$ cat config.mk
export PLATFORM = asap7
export DESIGN_NAME = global_mem_rd_streamer
export DESIGN_NICKNAME = d
export VERILOG_FILES = /design/src/rtl/global_mem_rd_streamer.sv
export SDC_FILE = /design/constraint.sdc
export NUM_CORES = 1
export LEC_CHECK = 0
export BUFFER_PORTS_ARGS = -buffer_cell BUFx2_ASAP7_75t_R
export CORE_MARGIN = 2.5
export CORE_UTILIZATION = 55
export CORNER = WC
export DETAILED_ROUTE_END_ITERATION = 7
export GPL_TIMING_DRIVEN = 1
export PLACE_DENSITY_LB_ADDON = 0.08
export SLEW_MARGIN = 10
export SYNTH_ARGS = -nofsm -noshare
export SYNTH_HDL_FRONTEND = slang
export SYNTH_SLANG_ARGS = --single-unit
$ cat constraint.sdc
# times in ps, capacitances in fF
create_clock -name macclk -period 890 [get_ports macclk]
set_input_delay 133.5 -clock macclk [delete_from_list [all_inputs] [get_ports macclk]]
set_output_delay 133.5 -clock macclk [all_outputs]
set_load 3 [all_outputs]
$ cat src/rtl/global_mem_rd_streamer.sv
// global_mem_rd_streamer
//
// Read side of the global-memory LSRAM (port B, MAC clock domain). A start
// command reads a contiguous range of words, wrapping at the 1024-word
// boundary. The block absorbs the RAM's pipelined read latency and streams the
// words, in address order, to the MAC core feeder over valid/ready.
//
// Reads are credit-limited: a read issues only while
// (reads in flight + FIFO occupancy) < FIFO_DEPTH. Every returning word
// therefore has a FIFO slot, however long the consumer stalls.
//
// Ports
//   macclk       clock, rising edge
//   rst          synchronous active-high reset
//   i_start      one-cycle start command, accepted while the FSM is idle
//   i_base_addr  first word address
//   i_len        word count, 0..1024
//   o_busy       high from the cycle after an accepted start to the o_done cycle
//   o_done       one-cycle pulse after the last word is accepted downstream
//   o_mem_addr   LSRAM port B address, {word_addr, 1'b0} in x18 mode
//   o_mem_ren    LSRAM port B read enable
//   i_mem_dout   LSRAM port B read data, valid RD_LAT cycles after o_mem_ren
//   o_data       stream data (FIFO head)
//   o_valid      stream valid (FIFO non-empty)
//   i_ready      stream ready
module global_mem_rd_streamer #(
  parameter int unsigned RD_LAT     = 2,
  parameter int unsigned FIFO_DEPTH = 4,
  parameter int unsigned DATA_W     = 18
) (
  input  logic              macclk,
  input  logic              rst,
  input  logic              i_start,
  input  logic [9:0]        i_base_addr,
  input  logic [10:0]       i_len,
  output logic              o_busy,
  output logic              o_done,
  output logic [10:0]       o_mem_addr,
  output logic              o_mem_ren,
  input  logic [DATA_W-1:0] i_mem_dout,
  output logic [DATA_W-1:0] o_data,
  output logic              o_valid,
  input  logic              i_ready
);

  localparam int unsigned PtrW = (FIFO_DEPTH > 1) ? $clog2(FIFO_DEPTH) : 1;
  // Wide enough for inflight + fifo count, whose sum never exceeds FIFO_DEPTH.
  localparam int unsigned CntW = $clog2(FIFO_DEPTH + RD_LAT + 1);

  typedef enum logic [1:0] {
    StIdle,
    StIssue,
    StDrain
  } state_e;

  state_e            state_q;
  logic [9:0]        base_q;
  logic [10:0]       len_q;
  logic [10:0]       issued_q;
  logic [10:0]       accepted_q;
  logic              busy_q;
  logic              done_q;

  // One bit per outstanding read; bit RD_LAT-1 marks the word on i_mem_dout.
  logic [RD_LAT-1:0] inflight_sr_q;

  logic [DATA_W-1:0] fifo_mem_q [FIFO_DEPTH];
  logic [PtrW-1:0]   wr_ptr_q;
  logic [PtrW-1:0]   rd_ptr_q;
  logic [CntW-1:0]   fifo_cnt_q;

  logic [CntW-1:0]   inflight;
  logic [CntW-1:0]   occupancy;
  logic              issue_en;
  logic [9:0]        word_addr;
  logic              fifo_wr;
  logic              fifo_rd;

  // Derived purely from registers, so no input reaches an output combinationally.
  always_comb begin
    inflight = '0;
    for (int i = 0; i < RD_LAT; i++) begin
      inflight = inflight + CntW'(inflight_sr_q[i]);
    end
    occupancy = inflight + fifo_cnt_q;
    issue_en  = (state_q == StIssue) && (issued_q < len_q) &&
                (occupancy < CntW'(FIFO_DEPTH));
    // 10-bit add wraps 1023 -> 0.
    word_addr = base_q + issued_q[9:0];
    fifo_wr   = inflight_sr_q[RD_LAT-1];
    fifo_rd   = (fifo_cnt_q != '0) && i_ready;
  end

  assign o_mem_ren  = issue_en;
  assign o_mem_addr = issue_en ? {word_addr, 1'b0} : '0;
  assign o_valid    = (fifo_cnt_q != '0);
  assign o_data     = o_valid ? fifo_mem_q[rd_ptr_q] : '0;
  assign o_busy     = busy_q;
  assign o_done     = done_q;

  // FIFO storage needs no reset: o_data is masked while the FIFO is empty.
  always_ff @(posedge macclk) begin
    if (fifo_wr && !rst) begin
      fifo_mem_q[wr_ptr_q] <= i_mem_dout;
    end
  end

  always_ff @(posedge macclk) begin
    if (rst) begin
      state_q       <= StIdle;
      base_q        <= '0;
      len_q         <= '0;
      issued_q      <= '0;
      accepted_q    <= '0;
      busy_q        <= 1'b0;
      done_q        <= 1'b0;
      inflight_sr_q <= '0;
      wr_ptr_q      <= '0;
      rd_ptr_q      <= '0;
      fifo_cnt_q    <= '0;
    end else begin
      done_q <= 1'b0;

      // Read-latency tracker.
      inflight_sr_q[0] <= issue_en;
      for (int i = 1; i < RD_LAT; i++) begin
        inflight_sr_q[i] <= inflight_sr_q[i-1];
      end

      // FIFO pointers and occupancy; simultaneous write and read cancel out.
      if (fifo_wr) begin
        wr_ptr_q <= wr_ptr_q + PtrW'(1);
      end
      if (fifo_rd) begin
        rd_ptr_q   <= rd_ptr_q + PtrW'(1);
        accepted_q <= accepted_q + 11'd1;
      end
      case ({fifo_wr, fifo_rd})
        2'b10:   fifo_cnt_q <= fifo_cnt_q + CntW'(1);
        2'b01:   fifo_cnt_q <= fifo_cnt_q - CntW'(1);
        default: fifo_cnt_q <= fifo_cnt_q;
      endcase

      if (issue_en) begin
        issued_q <= issued_q + 11'd1;
      end

      unique case (state_q)
        StIdle: begin
          // Also the o_done cycle: busy falls here unless a new job starts.
          busy_q <= 1'b0;
          if (i_start) begin
            if (i_len != 11'd0) begin
              base_q     <= i_base_addr;
              len_q      <= i_len;
              issued_q   <= '0;
              accepted_q <= '0;
              busy_q     <= 1'b1;
              state_q    <= StIssue;
            end else begin
              done_q <= 1'b1;
            end
          end
        end
        StIssue: begin
          if (issue_en && (issued_q + 11'd1 == len_q)) begin
            state_q <= StDrain;
          end
        end
        StDrain: begin
          if ((inflight == '0) && fifo_rd && (accepted_q + 11'd1 == len_q)) begin
            done_q  <= 1'b1;
            state_q <= StIdle;
          end
        end
        default: state_q <= StIdle;
      endcase
    end
  end

endmodule

==> Yosys cells after proc, flatten, opt, wreduce, memory -nomap -nowiden <==
Memories as Yosys holds them, arrays and structs flattened. A register that Yosys moved wholly into a read port is not among the register bits.
Index checks and enable logic that the tools add are counted.
{ "op_classes": {"n_lt_le_gt_ge": 2, "n_addsub": 9, "n_reduce_logical": 15, "n_eq_ne": 10, "n_mux": 26} }
{ "ops": {"columns": ["operator", "count"], "rows": [
  ["11-bit 2-to-1 mux", 9],
  ["11-bit by 1-bit adder with 11-bit output (second input constant)", 2],
  ["11-bit == test", 2],
  ["18-bit 2-to-1 mux", 1],
  ["2-bit 2-to-1 mux", 6],
  ["11-bit less-than comparator", 1],
  ["11-bit nonzero test", 1],
  ["10-bit adder", 1],
  ["1-bit logical AND", 7],
  ["1-bit 2-to-1 mux", 7],
  ["2-bit != test (second input constant)", 3],
  ["2-bit one-hot mux with 3 select lines", 1],
  ["3-bit one-hot mux with 2 select lines", 1],
  ["2-bit by 1-bit adder with 2-bit output (second input constant)", 2],
  ["2-bit by 1-bit == test with 1-bit output (second input constant)", 2],
  ["2-bit == test (second input constant)", 2],
  ["4-bit AND reduction", 1],
  ["2-bit by 3-bit adder with 3-bit output", 1],
  ["3-bit by 1-bit adder with 3-bit output (second input constant)", 1],
  ["3-bit zero test", 1],
  ["3-bit less-than comparator (second input constant)", 1],
  ["3-bit AND reduction", 1],
  ["3-bit nonzero test", 1],
  ["3-bit by 1-bit subtractor with 3-bit output (second input constant)", 1],
  ["6 further kinds", 6]
]} }
{ "word_totals": {"in_bits": 43, "word_cells": 74, "ram_bits": 72, "out_inout_bits": 33, "regBits": 56, "mem_count": 1} }
{ "memory_table": {"columns": ["memory", "depth", "width", "read_ports", "rd_ports_with_merged_regs", "wr", "line_no", "text"], "rows": [
  ["fifo_mem_q", 4, 18, 1, 1, 1, "67", "logic [DATA_W-1:0] fifo_mem_q [FIFO_DEPTH];"]
]} }

==> Logic depth before layout (Yosys ltp) <==
Gate-level depths: netlist of the first run.
{ "depth": {"ltp_word": 8, "mapped_depth": 11, "ltp_nobuf": 10} }

==> Worst setup path after synthesis of the first run <==
OpenSTA, ideal clock, no wires.
{ "synth_path": {"path_kind": "register to output", "start": "register issued_q[1]", "end": "output port o_mem_addr[9]", "n_path_buf": 1, "path_stages_with_launch": 12, "arrival_ps": 548.5, "path_slack_ps": 208.0, "cell_sequence": "DFFHQNx1 BUFx3 OA22x2 AO22x1 FAx1 INVx1 MAJx2 MAJx2 MAJx2 MAJx2 XNOR2x2 AND2x2"} }
{ "synth_between": {"elab_chain_len": 4} }
{ "synth_lines": {"columns": ["item", "line_no", "text"], "rows": [
  ["start, declared", "59", "logic [10:0] issued_q;"],
  ["start signal, assigned", "145", "issued_q <= issued_q + 11'd1;"],
  ["11-bit less-than comparator", "86", "issue_en = (state_q == StIssue) && (issued_q < len_q) &&"],
  ["1-bit logical AND (2 in series)", "86", null],
  ["11-bit 2-to-1 mux (*)", "95", "assign o_mem_addr = issue_en ? {word_addr, 1'b0} : '0;"],
  ["end, declared", "38", "output logic [10:0] o_mem_addr,"]
]} }
Mark *: on every way between the ends. The rest lies on a longest branch, timed or not.

==> Worst setup path in the final report of the first run <==
Same ends and word-level chain as after synthesis.

==> metrics, run 1 <==
outcome=completed; M2 Routed Length=778 um; share of the cycle needed by the critical path after routing=96.3%; pwr dens=4120 mW/mm2; core area=186 um2; clk_skew=7.80 ps; die height=18.8 um; wire per inst=1.99 um; drt drc=0; critical path arrival=723 ps; die area=355 um2; # resized after CTS=0; Pleak=1450 nW; most frequent cells in the layout=DFFHQNx1 (129), NAND2x1 (85), BUFx2 (83); Flop pwr share=38.4%; diode count=0; setup bufs post-CTS=0; Area after DPL=108 um2; crit path buf inv count=2; Finished Layout Cells=966; Hold WC Path Type=in -> reg; DR WL M3=918 um; maximum fanout along the worst path=10; Post-Route WL=1.92 mm; first-pass GRT wire length=3.06 mm; adder-cell share of the synthesized area=1.76%; vias in the first global route=6,240; Initial Utilization=56.7%; port bufs=74; YS warnings=1; Place WS=164 ps; post-synthesis compound-gate area fraction=22.0%; dpl cells=931; die width=18.8 um; Sw Pwr=0.130 mW; Critical Path RT=757 ps; Skew-Pair Late Insertion Delay=121 ps; simple-gate area share of the yosys netlist=22.8%; Synth area leader=DFFHQNx1; Fin. Hold Viols=0; synthesized area per cell=0.127 um2; Crit Path Category=reg -> out; synth unique cells=36; # clock sinks=130; Max VDD drop=0.00147 V; Synth top area share=35.9%; Layout area overhead=8.83%; # rows=50; Final Slew Violations=0; Top Ports=76; sequential area share after synthesis=35.9%; CP Cell Sequence=OA22x2 > AO22x1 > FAx1 > INVx1 > MAJx2 > MAJx2 > MAJx2 > MAJx2 > XNOR2x2 > AND2x2 > BUFx2; M4 wire len=135 um; Multi-input gate area=57.9 um2; most frequent cell on the critical path=MAJx2; Fin Hold WS=40.3 ps; Crit path largest cell delay=126 ps; vias per cell=7.05; layout cell share with drive strength beyond 1=38.9%; fin area=115 um2; Period minus WS final=857 ps; Post-Synthesis Cells=831; Max-cap violations=0; clock transition at the registers of the reported paths=22 ps; maximum clock frequency=1.17 GHz; Worst Setup Start Kind=flop; RSZ-0062 raised after global routing=false; Clock power frac=33.2%; Setup TNS=0 ps; post-synthesis xor/xnor area fraction=8.38%; switching share of power=27.6%; 1st-iter DRT viols=137; Root Buffer=BUFx4; register area=37.9 um2; commonest non-fill, non-tap cell in the layout=DFFHQNx1; First-pass DRT Iterations=4; Nets=899; combinational power share=28.4%; Filler Cell Count=950; largest family of logic cells by synthesized area=simple AND/OR/NAND/NOR gates; Slowest cell on crit path=DFFHQNx1; total grt overflow=0; CP endpoint kind=output pin; syn_nets=876; worst-margin pin slew=256 ps; number of setup violations in the final report=0; Pwr Total=0.473 mW; setup ws final=33.1 ps; Slew HR=20.1%; TritonCTS Buffers=17; CP delay by family, top=adder cells; dpl hpwl=1.36 mm; Clock H-tree levels=4; CTS hold repair buffers=0; Total Routing Usage GR=6.45%; final core area utilization=61.7%; area of the mapped netlist=105 um2; Via Count=6,811; CTS Buffer Depth=2; final RePlAce weighted congestion=0.543; TritonCTS clock tree=done; remaining antenna violation count=0; dominant cells by area after synthesis=DFFHQNx1 (36%), OA211x2 (7.3%), NAND2x1 (7.1%); largest net degree at the start of global routing=47; total internal power=0.341 mW; Synth Register Bits=130
## worst paths after layout
path              slack (ps)                           to  cells after the start                        start
hold reg to reg           84  inflight_sr_q[1]$_SDFF_PP0_                      1  inflight_sr_q[0]$_SDFF_PP0_
setup reg to reg         257      state_q[1]$_SDFFE_PP0P_                      7       issued_q[4]$_SDFF_PP0_
hold / removal            40          o_busy$_SDFFE_PP0P_                      2                          rst
setup / recovery          33                o_mem_addr[9]                     11       issued_q[1]$_SDFF_PP0_
## logic make-up (layout without fill, tap and decap cells)
logic type | after synthesis | after routing
fa+ha+maj | 13 | 13
compound gates | 206 | 206
xor+xnor | 55 | 55
simple gates | 266 | 266
buf+inv | 160 | 195
other cells | 1 | 1
flops | 130 | 130
## cells in the mapped netlist
master    instances
NOR2x1           71
OA31x2            1
AO31x2            8
NAND2x1          85
MAJx2            11
BUFx2            80
AND3x1           34
OA21x2           47
BUFx3             3
AOI21x1           6
OA211x2          66
INVx1            76
OR2x2             7
BUFx6f            1
TIELOx1           1
XOR2x2           21
AO211x2           2
AO22x1            3
NAND3x1           2
DFFHQNx1        130
OAI21x1           7
XNOR2x2          33
OR3x1            20
NOR3x1            1
OR4x1            13
AND4x1            4
OA22x2            2
AND4x2            1
AND2x2           18
AO21x1           59
XNOR2x1           1
OR5x1             8
AOI211x1          2
AND5x1            2
AO221x1           3
FAx1              2
## final cells by class
cell class / count / share of cell area [%]
Tap cell: 100 / 2.54
Inverter: 76 / 2.90
Timing Repair Buffer: 88 / 5.87
Sequential cell: 130 / 33.1
Clock inverter: 3 / 0.241
Clock buffer: 28 / 4.88
Multi-Input combinational cell: 540 / 50.5
Tie cell: 1 / 0.0381
## per-layer routing
layer,track usage [%],part of all wire [%],vias up
M5,2.43,4.6,0
M4,2.30,7.0,58
M2,14.1,40,3651
M7,0,0,-
M1,-,-,2813
M3,12.6,48,289
M6,0,0,0
## sequential cells by signal, summed over array words and instances, names as in the netlist, named ones only
register and cells:
o_busy 1, fifo_cnt_q 3, rd_ptr_q 2, wr_ptr_q 2, inflight_sr_q 2, fifo_mem_q 72, issued_q 11, o_done 1
accepted_q 11, len_q 11, state_q 2, base_q 10
## power groups by stage
stage	sequential [mW]	combinational (mW)	clock [mW]
after global routing	0.183	0.142	0.163
after CTS	0.182	0.136	0.159
after global placement	0.186	0.135	0
after floorplan	0.180	0.118	0
after detailed placement	0.186	0.136	0
final	0.182	0.134	0.157
## worst register-to-register path: cells and delay by family, from the launching register on
kind / cells / stage delay (ps)
compound gates: 2 / 78
xor+xnor: 1 / 44
flops: 1 / 129
simple gates: 4 / 357
No activity file was read; power rests on OpenSTA's default activity.
==> inputs of run 2 (changes only) <==
PLACE_DENSITY = 0.76   (was default)
PLACE_DENSITY_LB_ADDON = default   (was 0.08)
==> metrics, run 2 (synthesis results as in run 1) <==
Pleak=1410 nW (-2.5%); clock transition at the registers of the reported paths=23 ps (about the same); die area=355 um2 (unchanged); Top Ports=76 (unchanged); CTS Buffer Depth=2 (unchanged); Setup TNS=0 ps (unchanged); wire per inst=2.07 um (+4.2%); worst-margin pin slew=264 ps (+8.34 ps); Period minus WS final=859 ps (+2.44 ps); Finished Layout Cells=962 (-0.41%); critical path arrival=726 ps (+2 ps); M4 wire len=163 um (+21%); # clock sinks=130 (unchanged); # rows=50 (unchanged); final RePlAce weighted congestion=0.538 (-0.90%); First-pass DRT Iterations=4 (unchanged); fin area=114 um2 (-0.78%); # resized after CTS=0 (unchanged); Slew HR=17.5% (-2.6 points); TritonCTS clock tree=done; RSZ-0062 raised after global routing=false; max reg flops=72 (unchanged); R2R setup slack=260 ps (+3 ps); remaining antenna violation count=0 (unchanged); port bufs=74 (unchanged); Reg2Reg Depth=7 (unchanged); clk_skew=8.69 ps (+0.894 ps); Multi-input gate area=57.9 um2 (unchanged); core area=186 um2 (unchanged); Crit Path Category=reg -> out; setup ws final=30.7 ps (-2.44 ps); dpl cells=931 (unchanged); vias in the first global route=6,630 (+6.3%); Fin. Hold Viols=0 (unchanged); Filler Cell Count=934 (-1.7%); Clock H-tree levels=4 (unchanged); commonest non-fill, non-tap cell in the layout=DFFHQNx1; 1st-iter DRT viols=231 (+69%); register area=37.9 um2 (unchanged); Max-cap violations=0 (unchanged); dpl hpwl=1.44 mm (+5.6%); Pwr Total=0.462 mW (-2.3%); CTS hold repair buffers=0 (unchanged); largest net degree at the start of global routing=54 (+15%); die width=18.8 um (unchanged); Nets=895 (-0.44%); share of the cycle needed by the critical path after routing=96.6% (+0.27 points); DR WL M3=1.02 mm (+11%); Final Slew Violations=0 (unchanged); Root Buffer=BUFx4; die height=18.8 um (unchanged); total grt overflow=0 (unchanged); vias per cell=7.24 (+2.6%); Fin Hold WS=38.9 ps (-1.40 ps); Post-Route WL=1.99 mm (+3.8%); outcome=completed; CP endpoint kind=output pin; Skew-Pair Late Insertion Delay=125 ps (+3 ps); Initial Utilization=56.7% (unchanged); Layout area overhead=7.99%; TritonCTS Buffers=17 (unchanged); Total Routing Usage GR=6.74% (+0.30 points); worst hold stages=2 (unchanged); maximum fanout along the worst path=10 (unchanged); maximum clock frequency=1.16 GHz (-0.28%); Worst Setup Start Kind=flop; Place WS=163 ps (-0.530 ps); final core area utilization=61.3% (-0.48 points); setup bufs post-CTS=0 (unchanged); Hold WC Path Type=in -> reg; first-pass GRT wire length=3.19 mm (+4.2%); Critical Path RT=757 ps (about the same); diode count=0 (unchanged); M2 Routed Length=740 um (-4.9%); drt drc=0 (unchanged); Max VDD drop=0.00150 V (+2.6%); most frequent cells in the layout=DFFHQNx1 (129), NAND2x1 (85), BUFx2 (83); register with the most flip-flops=fifo_mem_q; Via Count=6,961 (+2.2%); pwr dens=4060 mW/mm2 (-1.5%); number of setup violations in the final report=0 (unchanged); layout cell share with drive strength beyond 1=38.6% (-0.28 points); Area after DPL=108 um2 (about the same)
-- run 2: changes by cell type in the layout (fill, tap and decap cells not counted), sizes merged --
| cell | delta |
|---|---|
| BUF | -9 |
| CKINVDC | +1 |
| INV | +4 |
-- run 2: worst max-delay path, cell delays in order (launching register included) --
cell      delay [ps]
DFFHQNx1         127
OA22x2            62
AO22x1            46
FAx1              45
INVx1             29
MAJx2             47
MAJx2             50
MAJx2             46
MAJx2             43
XNOR2x2           43
AND2x2            27
BUFx2             34
-- run 2: per-layer routing --
| layer | track usage [%] | part of all wire, % | vias to the layer above |
|---|---|---|---|
| M7 | 0 | 0 | - |
| M6 | 0 | 0 | 0 |
| M5 | 2.05 | 3.4 | 0 |
| M4 | 2.79 | 8.2 | 55 |
| M3 | 14.2 | 51 | 311 |
| M2 | 13.5 | 37 | 3791 |
| M1 | - | - | 2804 |
-- run 2: worst paths after layout --
kind | startpoint | to
setup / recovery | issued_q[1]$_SDFF_PP0_ | o_mem_addr[9]
setup reg to reg | issued_q[4]$_SDFF_PP0_ | state_q[1]$_SDFFE_PP0P_
hold reg to reg | issued_q[10]$_SDFF_PP0_ | issued_q[10]$_SDFF_PP0_
hold / removal | rst | o_busy$_SDFFE_PP0P_
-- run 2: layout make-up --
cell class,instances,share of cell area (%)
Sequential cell,130,33.3
Tap cell,100,2.56
Clock buffer,23,4.05
Clock inverter,8,0.845
Tie cell,1,0.0384
Timing Repair Buffer,84,5.40
Multi-Input combinational cell,540,50.9
Inverter,76,2.92
-- run 2: power breakdown --
part           switching, mW  total, mW  internal, mW
logic                 0.0585      0.135        0.0752
clock network         0.0571      0.145        0.0882
registers             0.0194      0.182         0.162
==> inputs of run 3 (changes only) <==
PLACE_DENSITY = 0.74   (was 0.76)
RECOVER_POWER = 25   (was default)
==> metrics, run 3 (synthesis results as in run 1) <==
outcome=finished, violations left; failing checks=slew limit; M2 Routed Length=776 um (+4.9%); Place WS=165 ps (+1.30 ps); Final Slew Violations=6 (+6); die area=355 um2 (unchanged); Filler Cell Count=934 (unchanged); commonest non-fill, non-tap cell in the layout=DFFHQNx1; vias in the first global route=6,472 (-2.4%); DR WL M3=956 um (-6.4%); switching share of power=27.7% (-1.6 points); diode count=0 (unchanged); Fin. Hold Viols=0 (unchanged); core area=186 um2 (unchanged); share of the cycle needed by the critical path after routing=96.3% (-0.22 points); Slew HR=-0.162% (-18 points); Top Ports=76 (unchanged); Post-Route WL=1.96 mm (-1.7%); maximum clock frequency=1.17 GHz (+0.23%); CTS Buffer Depth=2 (unchanged); Pleak=1430 nW (+1.7%); 1st-iter DRT viols=165 (-29%); combinational power share=27.7% (-1.4 points); fin area=115 um2 (+0.70%); # rows=50 (unchanged); die width=18.8 um (unchanged); Period minus WS final=857 ps (-1.94 ps); Flop pwr share=37.4% (-2.0 points); largest net degree at the start of global routing=50 (-7.4%); most frequent cells in the layout=DFFHQNx1 (129), NAND2x1 (85), BUFx2 (83); Clock H-tree levels=4 (unchanged); dpl hpwl=1.39 mm (-3.1%); layout cell share with drive strength beyond 1=38.6% (unchanged); total grt overflow=0 (unchanged); First-pass DRT Iterations=4 (unchanged); critical path arrival=724 ps (-2 ps); Finished Layout Cells=962 (unchanged); uppermost routed layer=M5; drt drc=0 (unchanged); Initial Utilization=56.7% (unchanged); Nets=895 (unchanged); TritonCTS Buffers=17 (unchanged); Pwr Total=0.486 mW (+5.1%); final RePlAce weighted congestion=0.549 (+2.0%); max reg flops=72 (unchanged); setup ws final=32.6 ps (+1.94 ps); Crit Path Category=reg -> out; Total Routing Usage GR=6.66% (-0.087 points); die height=18.8 um (unchanged); RSZ-0062 raised after global routing=false; Skew-Pair Late Insertion Delay=123 ps (about the same); setup bufs post-CTS=0 (unchanged); Sw Pwr=0.134 mW (-0.48%); Hold WC Path Type=in -> reg; worst-margin pin slew=321 ps (+56.4 ps); CTS hold repair buffers=0 (unchanged); Worst Setup Start Kind=flop; # resized after CTS=0 (unchanged); vias per cell=7.15 (-1.1%); clk_skew=7.50 ps (-1.19 ps); Fin Hold WS=42.5 ps (+3.62 ps); M4 wire len=152 um (-6.7%); CP endpoint kind=output pin; Clock power frac=34.9% (+3.4 points); first-pass GRT wire length=3.17 mm (-0.56%); Via Count=6,882 (-1.1%); Critical Path RT=757 ps (about the same); total internal power=0.350 mW (+7.5%); Max VDD drop=0.00158 V (+4.9%); number of setup violations in the final report=0 (unchanged); Root Buffer=BUFx4; dpl cells=931 (unchanged); port bufs=74 (unchanged); clock transition at the registers of the reported paths=23 ps (about the same); # clock sinks=130 (unchanged); Area after DPL=108 um2 (unchanged); Setup TNS=0 ps (unchanged); Layout area overhead=8.75%; pwr dens=4240 mW/mm2 (+4.4%); final core area utilization=61.7% (+0.43 points); R2R setup slack=255 ps (-4 ps); Max-cap violations=0 (unchanged); maximum fanout along the worst path=10 (unchanged); TritonCTS clock tree=done; register with the most flip-flops=fifo_mem_q; wire per inst=2.04 um (-1.7%); remaining antenna violation count=0 (unchanged)
run 3: critical path: stages (launching register included):
cell and delay [ps]:
DFFHQNx1 127, OA22x2 62, AO22x1 45, FAx1 45
INVx1 28, MAJx2 46, MAJx2 51, MAJx2 46
MAJx2 43, XNOR2x2 43, AND2x2 27, BUFx2 35
run 3: power by group through the flow:
stage	combinational (mW)	clock (mW)	sequential [mW]
6_report	0.134	0.170	0.182
3_3_place_gp	0.134	0	0.186
2_1_floorplan	0.118	0	0.180
3_5_place_dp	0.135	0	0.186
4_1_cts	0.136	0.171	0.182
5_1_grt	0.142	0.176	0.183
run 3: area by class of cell:
| cell class | count | area (um2) | share of cell area (%) |
|---|---|---|---|
| clock inverter | 6 | 0.539 | 0.470 |
| sequential | 130 | 37.9 | 33.1 |
| tap | 100 | 2.92 | 2.54 |
| tie | 1 | 0.0437 | 0.0381 |
| inverter | 76 | 3.32 | 2.90 |
| timing repair buffer | 84 | 6.14 | 5.35 |
| clock buffer | 25 | 5.85 | 5.10 |
| multi-input combinational | 540 | 57.9 | 50.5 |
run 3: routing by layer:
metal / global-route usage (%) / vias up
M2: 14.0 / 3733
M7: 0 / -
M4: 2.44 / 53
M5: 2.33 / 0
M6: 0 / 0
M1: - / 2805
M3: 13.5 / 291
run 3: worst paths after layout:
check,start,to,cells after the start
worst max-delay path,issued_q[1]$_SDFF_PP0_,o_mem_addr[9],11
worst min-delay path,rst,o_busy$_SDFFE_PP0P_,2
worst max register to register,issued_q[4]$_SDFF_PP0_,state_q[1]$_SDFFE_PP0P_,7
worst min register to register,issued_q[10]$_SDFF_PP0_,issued_q[10]$_SDFF_PP0_,1
